--- src/rtl/spi_pkg.sv ---
// Shared definitions for the SPI subordinate: mode constant, FSM state type, default width.
package spi_pkg;

    localparam logic [1:0]  SPI_MODE0  = 2'b00; // {CPOL, CPHA}
    localparam int unsigned SPI_DATA_W = 8;

    typedef enum logic {
        IDLE,
        SHIFT
    } spi_sub_state_t;

endpackage

--- src/rtl/spi_sync_edge.sv ---
// Multi-flop synchroniser for an asynchronous pin with single-cycle rise/fall pulses
// derived from the synchronised level.
module spi_sync_edge #(
    parameter int unsigned SYNC_STAGES = 2,
    parameter logic        RESET_VAL   = 1'b0
) (
    input  logic clk,
    input  logic reset,
    input  logic din,
    output logic dout,
    output logic rise,
    output logic fall
);

    logic [SYNC_STAGES-1:0] sync_q;
    logic                   prev_q;

    always_ff @(posedge clk or posedge reset) begin
        if (reset) begin
            sync_q <= {SYNC_STAGES{RESET_VAL}};
            prev_q <= RESET_VAL;
        end else begin
            sync_q <= {sync_q[SYNC_STAGES-2:0], din};
            prev_q <= sync_q[SYNC_STAGES-1];
        end
    end

    assign dout = sync_q[SYNC_STAGES-1];
    assign rise = dout & ~prev_q;
    assign fall = ~dout & prev_q;

endmodule

--- src/rtl/spi_sub.sv ---
// SPI mode 0 subordinate, MSB first: oversampled pins, rx deserialiser, tx serialiser with a
// single-entry tx buffer and back-to-back byte support while cs stays low.
module spi_sub
    import spi_pkg::*;
#(
    parameter int unsigned       DATA_W      = SPI_DATA_W,
    parameter int unsigned       SYNC_STAGES = 2,
    parameter logic [DATA_W-1:0] TX_IDLE     = '0
) (
    input  logic              clk,
    input  logic              reset,
    input  logic              sclk,
    input  logic              cs,
    input  logic              mosi,
    output logic              miso,
    input  logic [DATA_W-1:0] tx_data,
    input  logic              tx_load,
    output logic              tx_ready,
    output logic [DATA_W-1:0] rx_data,
    output logic              rx_valid,
    output logic              busy,
    output logic              underrun
);

    localparam int unsigned      CNT_W    = $clog2(DATA_W) + 1;
    localparam logic [CNT_W-1:0] LAST_BIT = CNT_W'(DATA_W - 1);

    logic sclk_rise, sclk_fall, cs_rise, cs_fall, mosi_s;
    logic unused_sclk_lvl, unused_cs_lvl, unused_mosi_rise, unused_mosi_fall;

    spi_sync_edge #(.SYNC_STAGES(SYNC_STAGES), .RESET_VAL(1'b0)) u_sync_sclk (
        .clk(clk), .reset(reset), .din(sclk),
        .dout(unused_sclk_lvl), .rise(sclk_rise), .fall(sclk_fall)
    );

    spi_sync_edge #(.SYNC_STAGES(SYNC_STAGES), .RESET_VAL(1'b1)) u_sync_cs (
        .clk(clk), .reset(reset), .din(cs),
        .dout(unused_cs_lvl), .rise(cs_rise), .fall(cs_fall)
    );

    spi_sync_edge #(.SYNC_STAGES(SYNC_STAGES), .RESET_VAL(1'b0)) u_sync_mosi (
        .clk(clk), .reset(reset), .din(mosi),
        .dout(mosi_s), .rise(unused_mosi_rise), .fall(unused_mosi_fall)
    );

    spi_sub_state_t    state_q, state_d;
    logic [CNT_W-1:0]  bit_cnt_q, bit_cnt_d;
    logic [DATA_W-1:0] tx_buf_q, tx_buf_d;
    logic              tx_full_q, tx_full_d;
    logic [DATA_W-1:0] tx_shift_q, tx_shift_d;
    logic [DATA_W-1:0] rx_shift_q, rx_shift_d;
    logic [DATA_W-1:0] rx_data_q, rx_data_d;
    logic              rx_valid_q, rx_valid_d;
    logic              underrun_q, underrun_d;
    logic              miso_q, miso_d;
    logic              reload;
    logic [DATA_W-1:0] reload_byte;
    logic [DATA_W-1:0] rx_next;

    always_ff @(posedge clk or posedge reset) begin
        if (reset) begin
            state_q    <= IDLE;
            bit_cnt_q  <= '0;
            tx_buf_q   <= '0;
            tx_full_q  <= 1'b0;
            tx_shift_q <= '0;
            rx_shift_q <= '0;
            rx_data_q  <= '0;
            rx_valid_q <= 1'b0;
            underrun_q <= 1'b0;
            miso_q     <= 1'b0;
        end else begin
            state_q    <= state_d;
            bit_cnt_q  <= bit_cnt_d;
            tx_buf_q   <= tx_buf_d;
            tx_full_q  <= tx_full_d;
            tx_shift_q <= tx_shift_d;
            rx_shift_q <= rx_shift_d;
            rx_data_q  <= rx_data_d;
            rx_valid_q <= rx_valid_d;
            underrun_q <= underrun_d;
            miso_q     <= miso_d;
        end
    end

    always_comb begin
        state_d     = state_q;
        bit_cnt_d   = bit_cnt_q;
        tx_buf_d    = tx_buf_q;
        tx_full_d   = tx_full_q;
        tx_shift_d  = tx_shift_q;
        rx_shift_d  = rx_shift_q;
        rx_data_d   = rx_data_q;
        rx_valid_d  = 1'b0;
        underrun_d  = 1'b0;
        miso_d      = miso_q;
        reload      = 1'b0;
        reload_byte = tx_full_q ? tx_buf_q : TX_IDLE;
        rx_next     = {rx_shift_q[DATA_W-2:0], mosi_s};

        unique case (state_q)
            IDLE: begin
                if (cs_fall) begin
                    state_d   = SHIFT;
                    bit_cnt_d = '0;
                    reload    = 1'b1;
                    miso_d    = reload_byte[DATA_W-1];
                end
            end
            SHIFT: begin
                // cs edges take priority over any coincident sclk edge
                if (cs_rise) begin
                    state_d   = IDLE;
                    bit_cnt_d = '0;
                    miso_d    = 1'b0;
                end else if (sclk_rise) begin
                    rx_shift_d = rx_next;
                    if (bit_cnt_q == LAST_BIT) begin
                        rx_data_d  = rx_next;
                        rx_valid_d = 1'b1;
                        bit_cnt_d  = '0;
                        reload     = 1'b1;
                    end else begin
                        bit_cnt_d = bit_cnt_q + 1'b1;
                    end
                end else if (sclk_fall) begin
                    // bit_cnt==0 here means a byte just closed: present the reloaded MSB unshifted
                    if (bit_cnt_q == '0) begin
                        miso_d = tx_shift_q[DATA_W-1];
                    end else begin
                        tx_shift_d = tx_shift_q << 1;
                        miso_d     = tx_shift_q[DATA_W-2];
                    end
                end
            end
            default: state_d = IDLE;
        endcase

        if (reload) begin
            tx_shift_d = reload_byte;
            underrun_d = ~tx_full_q;
            tx_full_d  = 1'b0;
        end

        if (tx_load) begin
            tx_buf_d  = tx_data;
            tx_full_d = 1'b1;
        end
    end

    assign miso     = miso_q;
    assign tx_ready = ~tx_full_q;
    assign rx_data  = rx_data_q;
    assign rx_valid = rx_valid_q;
    assign busy     = (state_q == SHIFT);
    assign underrun = underrun_q;

endmodule

--- config.mk ---
export PLATFORM = asap7
export DESIGN_NAME = spi_sub
export DESIGN_NICKNAME = d
export VERILOG_FILES = /design/src/rtl/spi_pkg.sv /design/src/rtl/spi_sync_edge.sv /design/src/rtl/spi_sub.sv
export SDC_FILE = /design/constraint.sdc
export NUM_CORES = 1
export LEC_CHECK = 0
export BUFFER_PORTS_ARGS = -buffer_cell BUFx2_ASAP7_75t_R
export CORE_ASPECT_RATIO = 1.5
export CORE_MARGIN = 3
export CORE_UTILIZATION = 36
export CORNER = BC
export CTS_CLUSTER_DIAMETER = 50
export DETAILED_ROUTE_END_ITERATION = 8
export PLACE_DENSITY_LB_ADDON = 0.1
export SYNTH_ARGS = -nofsm -noshare
export SYNTH_HDL_FRONTEND = slang
export SYNTH_SLANG_ARGS = --single-unit
--- constraint.sdc ---
# times in ps, capacitances in fF
create_clock -name clk -period 345 [get_ports clk]
set_input_delay 0 -clock clk [delete_from_list [all_inputs] [get_ports clk]]
set_output_delay 0 -clock clk [all_outputs]
set_load 1 [all_outputs]
# After elaboration in Yosys (flattened, before gate mapping)

Cells that the tools add are included.

Add/subtract/negate cells: 1
Equality and inequality tests: 8
Multiplexer cells: 29
Bitwise logic cells: 11
Reduce and logical (&&, ||, !) cells: 9

Operators by type and width:

| kind                                                                  | number |
|---|---|
| 8-bit two-way mux                                                     | 7 |
| 4-bit two-way mux                                                     | 4 |
| 1-bit two-way mux                                                     | 14 |
| 3-bit != test, second input constant                                  | 3 |
| 4-bit one-hot mux with 2 select lines                                 | 1 |
| 1-bit inverter                                                        | 7 |
| 1-bit one-hot mux with 2 select lines                                 | 3 |
| 3-bit AND reduction                                                   | 2 |
| 2-bit nonzero test                                                    | 3 |
| 5-bit AND reduction                                                   | 1 |
| 4-bit by 1-bit adder with 4-bit output, second input constant         | 1 |
| 1-bit bitwise AND                                                     | 4 |
| 4-bit by 3-bit equality test with 1-bit output, second input constant | 1 |
| 4-bit zero test                                                       | 1 |
| 2-bit by 1-bit != test with 1-bit output, second input constant       | 2 |
| 2-bit != test, second input constant                                  | 2 |
| 4-bit AND reduction                                                   | 1 |
| 2-bit AND reduction                                                   | 1 |

Register bits after elaboration: 48
Output and inout bits: 13
Word-level logic and storage cells: 73

# Longest topological paths before layout

Gate-level depths: netlist of run 1.

Depth in word-level cells: 7
Depth in mapped cells: 8
Depth with buffers taken out: 6

# By module

From an unflattened synthesis of run 1, not the netlist that was laid out.

Cells, all modules: 223
Area, all modules: 34.059 µm²

Modules (own cells, without submodules):

| module        | times used | cells an instance | area an instance (µm²) |
|---|---|---|---|
| spi_sub       | 1          | 196               | 29.291 |
| spi_sync_edge | 3          | 9                 | 1.589 |

# Worst setup path before layout of run 1

OpenSTA, ideal clock, no wires.

Path type: reg-to-reg
Start point: reg state_q (netlist: busy)
End point: reg tx_shift_q[0]
Arrival: 173.5 ps
Required time: 329.7 ps
Slack: 156.2 ps
Cell stages (with the launch flop): 9
Buffers on the path: 3
Period minus slack after synthesis: 188.8 ps
Path through: DFFASRHQNx1 INVx1 OA21x2 BUFx3 AO32x1 BUFx6f AO21x1 BUFx6f OAI21x1

Longest elaborated chain between the ends: 4
Elaborated cells between the ends (all ways): 9

Ends and longest elaborated chain:

| what                                            | RTL line       | source |
|---|---|---|
| start, declared                                 | spi_sub.sv:46  | `spi_sub_state_t state_q, state_d;` |
| start signal, assigned                          | spi_sub.sv:73  | `state_q <= state_d;` |
| 1-bit inverter                                  | n/a            |  |
| 1-bit one-hot mux with 2 select lines           | spi_sub.sv:101 | `unique case (state_q)` |
| 2-bit != test (no line) (tied with other cells) | n/a            |  |
| 5-bit AND reduction (no line)                   | n/a            |  |
| end signal, assigned                            | spi_sub.sv:77  | `tx_shift_q <= tx_shift_d;` |
| end, declared                                   | spi_sub.sv:50  | `logic [DATA_W-1:0] tx_shift_q, tx_shift_d;` |

Several ways; a longest one is shown, not always the timed one.
A chain may end at the register's enable or synchronous reset.

# Worst setup path in the final report of run 1

Start point: reg state_q (netlist: busy)
End point: reg tx_shift_q[4]

Same word-level chain as after synthesis.

==> results.json, run 1 <==
{
  "core-area_um2": 91.5,
  "cts_sinks": 48,
  "io_buffer_count": 26,
  "grt_pass1_wl_um": 1030,
  "p_comb_frac": 0.286,
  "grt_pass1_vias": 2109,
  "grt-ovfl-total": 0,
  "post-route-min-period_ps": 254,
  "synth_warnings": 1,
  "postRouteAntennaNets": 0,
  "globalplace.congestion": 0.522,
  "final_layout_size_suffix_gt1_frac": 0.334,
  "syn_area_um2": 34.2,
  "powerDensity_nw_per_um2": 12900,
  "chipHeight_um": 17.9,
  "n_antenna_cell": 0,
  "dp_hpwl_um": 454,
  "cts_made_buffers": 5,
  "wl_per_cell_um": 1.52,
  "final-max-slew-violation-count": 0,
  "p_int_mw": 0.366,
  "syn_inst": 214,
  "std_cell_rows": 43,
  "yosysMostFrequentCell": "DFFASRHQNx1",
  "drt_iter0_markers": 41,
  "rsz0062_at_grt": "false",
  "fmax_mhz": 3940,
  "status": "complete, no violations",
  "hold_ws_ps": 2.91,
  "slew_headroom": 0.617,
  "clock_skew_ps": 2.87,
  "fillers": 500,
  "dieArea_um2": 250,
  "cts_resized": 0,
  "route.detailed.drc": 0,
  "cp-end-kind": "register",
  "p_leak_nw": 19.0,
  "tightest_slew_ps": 122,
  "yosysSeqAreaShare": 0.532,
  "dr_wl_m3_um": 331,
  "clock_latency_ps": 43,
  "h-tree-depth": 2,
  "num_vias": 2116,
  "dr.pass1.iters": 2,
  "instances_no_fill": 406,
  "place_ws_ps": 94.8,
  "synth_cell_types": 32,
  "wl_um": 617,
  "critPathLaunchType": "register",
  "path_class": "reg2reg",
  "postCtsSetupRepairBufs": 0,
  "synth_area_leaders": "DFFASRHQNx1 53%, OA21x2 6.6%, NAND2x1 6.1%",
  "grt_max_degree": 31,
  "fin_nets": 334,
  "vias_per_cell": 5.21,
  "layout_setup_ws_ps": 91.1,
  "setup_viol": 0,
  "vdd_drop_max_uv": 3600,
  "yosysTopAreaCell": "DFFASRHQNx1",
  "power.share.sequential": 0.488,
  "synth_top_area_share": 0.532,
  "worstPathArrival_ps": 290,
  "power.switching_mw": 0.188,
  "finalCritPeriodShare": 0.736,
  "synth-main-ff-cell": "DFFASRHQNx1",
  "synthToLayoutAreaGrowth_pct": 25.5,
  "cap_violations": 0,
  "async_flop_share": 1.00,
  "clock_power_share": 0.226,
  "initial_utilization": 0.374,
  "cp.required_ps": 382,
  "synth.cells.most_frequent": "48 x DFFASRHQNx1, 29 x INVx1, 24 x NAND2x1",
  "ioPinCount": 27,
  "syn_avg_cell_area_um2": 0.160,
  "ys_ff_latch": 48,
  "switching_share": 0.340,
  "cp_max_fo": 17,
  "clockRootBuffer": "BUFx4",
  "cts_tree": "done",
  "dieWidth_um": 14.0,
  "hold_viol": 0,
  "grt_use_total": 0.0316,
  "wl_m4_um": 48,
  "clk_pin_slew_ps": 19,
  "cts_buffer_depth": 2,
  "hp-class": "in2reg",
  "utilization": 0.469,
  "dp.cells": 361,
  "tns_ps": 0,
  "wl_m2_um": 209
}
-- path summary, 6_finish.rpt --
| check | startpoint | endpoint | slack [ps] | cells after the start |
|---|---|---|---|---|
| min in group asynchronous | reset | rx_data[1] | 9 | 4 |
| worst max-delay path | busy | tx_shift_q[4] | 91 | 5 |
| max in group asynchronous | reset | u_sync_cs.prev_q | 260 | 5 |
| worst min-delay path | sclk | u_sync_sclk.sync_q[0] | 3 | 5 |
| worst min register to register | u_sync_cs.sync_q[0] | u_sync_cs.sync_q[1] | 31 | 1 |
| worst max register to register | busy | tx_shift_q[4] | 91 | 5 |
-- placed cells by master (no fill, tap or decap), drive strengths merged, types with 8 or more instances in the layout --
| master | n |
|---|---|
| OA21 | 22 |
| AND3 | 8 |
| AOI21 | 14 |
| NOR2 | 16 |
| BUF | 72 |
| DFFASRHQN | 48 |
| INV | 32 |
| NAND2 | 24 |
| TIEHI | 48 |
-- per-layer routing --
metal  vias to the layer above  share of wire  track usage
M7                           -              0            0
M6                           0              0            0
M5                           0          0.044       0.0130
M4                          18          0.078       0.0173
M3                          48           0.54       0.0669
M2                        1193           0.34       0.0566
M1                         857              -            -
-- flip-flops by register name (all words and copies together) (netlist names), 2 cells and up --
register            cells
bit_cnt_q               4
rx_data                 8
rx_shift_q              7
tx_buf_q                8
tx_shift_q              8
u_sync_cs.sync_q        2
u_sync_mosi.sync_q      2
u_sync_sclk.sync_q      2
-- worst max-delay path: stages (launching register included) --
cell         delay [ps]
DFFASRHQNx1          52
INVx1                39
OA21x2               44
AO32x1               47
AO21x1               48
AOI21x1              14
-- area by class of cell --
class	count	area, um2	area share
clock buffer	7	0.860	0.0200
inverter	32	1.50	0.0350
multi-input combinational	120	12.9	0.302
sequential	48	18.2	0.424
tap	86	2.51	0.0584
tie	48	2.10	0.0489
timing repair buffer	65	4.81	0.112
-- cell families (layout without fill, tap and decap cells) --
kind of cell / Yosys count / after routing / synth area share
AOI/OAI and AO/OA: 63 / 63 / 0.220
other: 1 / 48 / 0.00128
buffers and inverters: 45 / 104 / 0.0878
adders and majority gates: 1 / 1 / 0.00384
DFF: 48 / 48 / 0.532
and+or+nand+nor: 56 / 56 / 0.155
-- metrics by stage --
| stage | power [mW] | cell area, um2 |
|---|---|---|
| floorplan | 0.414 | 36.2 |
| CTS | 0.560 | 42.9 |
| finish | 0.555 | 42.9 |
| global placement | 0.426 | 39.3 |
| detailed placement | 0.426 | 39.3 |
| global route | 0.578 | 42.9 |
-- power by group through the flow --
stage / sequential, mW / combinational, mW / clock (mW)
after CTS: 0.271 / 0.160 / 0.128
after global placement: 0.277 / 0.149 / 0
after floorplan: 0.266 / 0.148 / 0
after global routing: 0.274 / 0.169 / 0.134
after detailed placement: 0.276 / 0.149 / 0
final: 0.271 / 0.159 / 0.126
-- timing repair --
action                                  4_1_cts  5_1_grt
endpoints found under the setup margin        0        0
hold endpoints to repair                     28        0
hold buffers                                 38        0
Power figures use the tool's default switching activity.
==> run 2, diff against run 1 <==
clock period = 240 ps   (was 345 ps; I/O delays follow)
==> results.json, run 2 (synthesis results as in run 1) <==
{
  "status": "complete, but fails checks",
  "cp.required_ps": 270,
  "r2r_slack_ps": 37,
  "clk_pin_slew_ps": 22,
  "grt_use_total": 0.0329,
  "finalCritPeriodShare": 0.847,
  "crit_family": "compound AO/OA/AOI/OAI gates",
  "reg2reg_from": "busy",
  "cts_sinks": 48,
  "worstPathArrival_ps": 234,
  "initial_utilization": 0.374,
  "wl_um": 639,
  "critPathLaunchType": "register",
  "cp-end-kind": "register",
  "ctsHoldBuffers": 40,
  "setup_viol": 0,
  "hp-class": "in2async",
  "num_vias": 2169,
  "route.detailed.drc": 0,
  "clockRootBuffer": "BUFx4",
  "instances_no_fill": 415,
  "final_common_cell": "BUFx2",
  "tns_ps": 0,
  "critPathBufInv": 2,
  "final_cell_mix": "66 x BUFx2, 48 x DFFASRHQNx1, 48 x TIEHIx1",
  "violations": "hold timing",
  "post-route-min-period_ps": 203,
  "ioPinCount": 27,
  "io_buffer_count": 26,
  "dieWidth_um": 14.0,
  "drt_iter0_markers": 25,
  "slowest_stage": "DFFASRHQNx1",
  "cap_violations": 0,
  "path_class": "reg2reg",
  "final-max-slew-violation-count": 0,
  "grt-ovfl-total": 0,
  "dp_hpwl_um": 475,
  "crit_path_max_incr_delay_ps": 53,
  "n_antenna_cell": 0,
  "cts_buffer_depth": 2,
  "fin_nets": 342,
  "crit_chain": "INVx1, OA21x2, AO32x1, BUFx3, AOI211x1, AOI21x1",
  "slew_headroom": 0.563,
  "grt_max_degree": 22,
  "hold_viol": 2,
  "dr.pass1.iters": 2,
  "fmax_mhz": 4920,
  "cts_tree": "done",
  "vdd_drop_max_uv": 5460,
  "postRouteAntennaNets": 0,
  "cts_made_buffers": 5,
  "crit_start": "busy",
  "cts_resized": 0,
  "hold_ws_ps": -0.841,
  "clock_latency_ps": 44,
  "core-area_um2": 91.5,
  "wl_per_cell_um": 1.54,
  "h-tree-depth": 2,
  "vias_per_cell": 5.23,
  "rsz0062_at_grt": "false",
  "grt_pass1_wl_um": 1070,
  "clock_skew_ps": 3.37,
  "grt_pass1_vias": 2172,
  "cp_max_fo": 17,
  "powerDensity_nw_per_um2": 18500,
  "dp.cells": 367,
  "std_cell_rows": 43,
  "final_layout_size_suffix_gt1_frac": 0.353,
  "tightest_slew_ps": 140,
  "dieArea_um2": 250,
  "synthToLayoutAreaGrowth_pct": 27.5,
  "postCtsSetupRepairBufs": 0,
  "p_leak_nw": 19.6,
  "chipHeight_um": 17.9,
  "globalplace.congestion": 0.516
}
-- run 2: cell types whose count changed in the layout (fill, tap and decap cells not counted) --
cell    change
BUFx12      +1
BUFx2       +2
BUFx3       +7
BUFx6f      -1
BUFx8       -2
INVx3       +1
INVx4       +1
-- run 2: cell type report --
type                    count  area [um2]
inverters                  32        1.50
clock inverters             2       0.160
fillers                   520        48.0
well taps                  86        2.51
multi-input cells         120        12.9
flip-flops and latches     48        18.2
tie cells                  48        2.10
clock buffers               6       0.744
repair buffers             73        5.42
-- run 2: worst register-to-register path, stage by stage (launching register included) --
cell	delay [ps]
DFFASRHQNx1	53
INVx1	14
OA21x2	37
AO32x1	32
BUFx3	21
AOI211x1	20
AOI21x1	13
-- run 2: routing by layer --
| metal | track usage | routed length (um) | vias to the layer above |
|---|---|---|---|
| M7 | 0 | 0 | - |
| M6 | 0 | 0 | 0 |
| M5 | 0.0123 | 26 | 0 |
| M4 | 0.0167 | 48 | 16 |
| M3 | 0.0728 | 350 | 48 |
| M2 | 0.0571 | 213 | 1231 |
| M1 | - | - | 874 |
-- run 2: final timing paths --
path                                          to  depth (start not counted)
max in group asynchronous           bit_cnt_q[3]                          4
min                        u_sync_mosi.sync_q[0]                          3
min in group clk                       tx_full_q                          3
max reg2reg                        tx_shift_q[6]                          6
max                                tx_shift_q[6]                          6
min reg2reg                  u_sync_cs.sync_q[1]                          1
-- run 2: per-stage QoR --
stage                     setup WS [ps]  total power [mW]  area [um2]  utilization  hold WS (ps)
after floorplan                    51.2             0.595        36.2            -         -9.97
after global placement             39.7             0.616        39.8        0.434          1.26
after detailed placement           40.9             0.617        39.8        0.434          1.23
after CTS                          38.0             0.815        43.6        0.476         0.166
after global routing               29.0             0.839        43.6        0.476          1.03
final                              36.6             0.807        43.6        0.476        -0.841
-- run 2: power by group --
part	total (mW)	switching (mW)	internal (mW)
registers	0.386	0.0586	0.327
logic	0.235	0.121	0.114
clock network	0.186	0.103	0.0832
total	0.807	0.282	0.525
==> run 3, diff against run 2 <==
clock period = 180 ps   (was 240 ps; I/O delays follow)
==> results.json, run 3 (synthesis results as in run 1) <==
{
  "hold_viol": 0,
  "cts_sinks": 48,
  "grt-ovfl-total": 0,
  "r2r_cells": 6,
  "clock_latency_ps": 43,
  "wl_um": 678,
  "clock_power_share": 0.216,
  "p_leak_nw": 21.4,
  "drt_iter0_markers": 61,
  "setup_viol": 0,
  "worst_hold_path.num_cells": 5,
  "synthToLayoutAreaGrowth_pct": 33.3,
  "io_buffer_count": 26,
  "switching_share": 0.335,
  "cts_buffer_depth": 2,
  "power.switching_mw": 0.374,
  "place_ws_ps": 2.76,
  "postRouteAntennaNets": 0,
  "utilization": 0.498,
  "initial_utilization": 0.374,
  "finalCritPeriodShare": 0.984,
  "dr_wl_m3_um": 376,
  "chipHeight_um": 17.9,
  "crit_start": "bit_cnt_q[0]",
  "grt_use_total": 0.0340,
  "final_layout_size_suffix_gt1_frac": 0.391,
  "cts_tree": "done",
  "cp-end-kind": "register",
  "hold_end": "u_sync_sclk.sync_q[0]",
  "cap_violations": 0,
  "clock_skew_ps": 2.79,
  "wl_per_cell_um": 1.56,
  "path_class": "reg2reg",
  "hold_ws_ps": 1.73,
  "vias_per_cell": 5.32,
  "cts_made_buffers": 5,
  "globalplace.congestion": 0.520,
  "grt_max_degree": 31,
  "dieArea_um2": 250,
  "final_cell_mix": "67 x BUFx2, 48 x DFFASRHQNx1, 48 x TIEHIx1",
  "vdd_drop_max_uv": 6920,
  "route.detailed.drc": 0,
  "rsz0062_at_grt": "true",
  "dp_hpwl_um": 495,
  "hp-class": "in2reg",
  "layout_setup_ws_ps": 2.81,
  "power.share.sequential": 0.455,
  "std_cell_rows": 43,
  "dieWidth_um": 14.0,
  "wl_m2_um": 233,
  "h-tree-depth": 2,
  "num_vias": 2308,
  "critPathLaunchType": "register",
  "slew_headroom": 0.650,
  "post-route-min-period_ps": 177,
  "r2r_end": "tx_shift_q[5]",
  "cp.required_ps": 210,
  "dr.pass1.iters": 2,
  "grt_pass1_vias": 2245,
  "fin_nets": 362,
  "tightest_slew_ps": 112,
  "worstPathArrival_ps": 207,
  "final_common_cell": "BUFx2",
  "final-max-slew-violation-count": 0,
  "clk_pin_slew_ps": 19,
  "reg2reg_from": "bit_cnt_q[0]",
  "n_antenna_cell": 0,
  "grt_pass1_wl_um": 1090,
  "fmax_mhz": 5640,
  "tns_ps": 0,
  "p_comb_frac": 0.330,
  "wl_m4_um": 43,
  "r2r_slack_ps": 3,
  "core-area_um2": 91.5,
  "cp_max_fo": 5,
  "min_from": "sclk",
  "ioPinCount": 27,
  "clockRootBuffer": "BUFx4",
  "powerDensity_nw_per_um2": 24500,
  "p_int_mw": 0.741,
  "status": "complete, no violations"
}
run 3: cell count changes in the layout (fill, tap and decap cells not counted), moves of 2 or more:
cell	delta
BUFx3	+14
BUFx6f	+3
BUFx4f	+2
BUFx8	+2
run 3: area by class of cell:
cell class / instances / area (um2)
repair buffers: 93 / 7.39
clock buffers: 7 / 0.860
flip-flops and latches: 48 / 18.2
multi-input cells: 120 / 13.0
inverters: 32 / 1.50
well taps: 86 / 2.51
tie cells: 48 / 2.10
fillers: 532 / 46.0
run 3: per-layer routing:
metal | vias up | share of wire | GRT usage
M2 | 1315 | 0.34 | 0.0607
M3 | 61 | 0.55 | 0.0752
M7 | - | 0 | 0
M1 | 913 | - | -
M4 | 19 | 0.063 | 0.0154
M6 | 0 | 0 | 0
M5 | 0 | 0.037 | 0.0127
run 3: critical path, cell delays in order (launching register included):
cell         delay (ps)
DFFASRHQNx1          50
OR3x1                31
NOR2x2               10
AO32x1               26
BUFx6f               17
AOI211x1             16
AOI21x1              12
run 3: worst max-delay path by stage:
stage                     depth (start not counted)            end
after floorplan                                   8  tx_shift_q[0]
after global placement                            6   bit_cnt_q[2]
final                                             6  tx_shift_q[5]
after detailed placement                          6  tx_shift_q[5]
after CTS                                         6  tx_shift_q[5]
after global routing                              6  tx_shift_q[7]
run 3: timing repair:
item                                    4_1_cts  5_1_grt
endpoints found under the setup margin        0       16
gates resized for setup                       0        2
hold endpoints to repair                     19        0
hold buffers                                 41        0
setup buffers                                 0        5
run 3: power groups by stage:
stage,Sequential (mW),Combinational [mW],Clock (mW)
2_1_floorplan,0.512,0.285,0
3_3_place_gp,0.517,0.342,0
3_5_place_dp,0.518,0.344,0
4_1_cts,0.508,0.367,0.246
5_1_grt,0.512,0.391,0.257
6_report,0.507,0.367,0.240
run 3: per-stage QoR:
stage / power [mW] / std cells / cell area [um2]
after floorplan: 0.797 / 261 / 36.4
after global placement: 0.859 / 381 / 41.2
after detailed placement: 0.862 / 381 / 41.2
after CTS: 1.12 / 429 / 45.1
after global routing: 1.16 / 434 / 45.6
final: 1.11 / 434 / 45.6
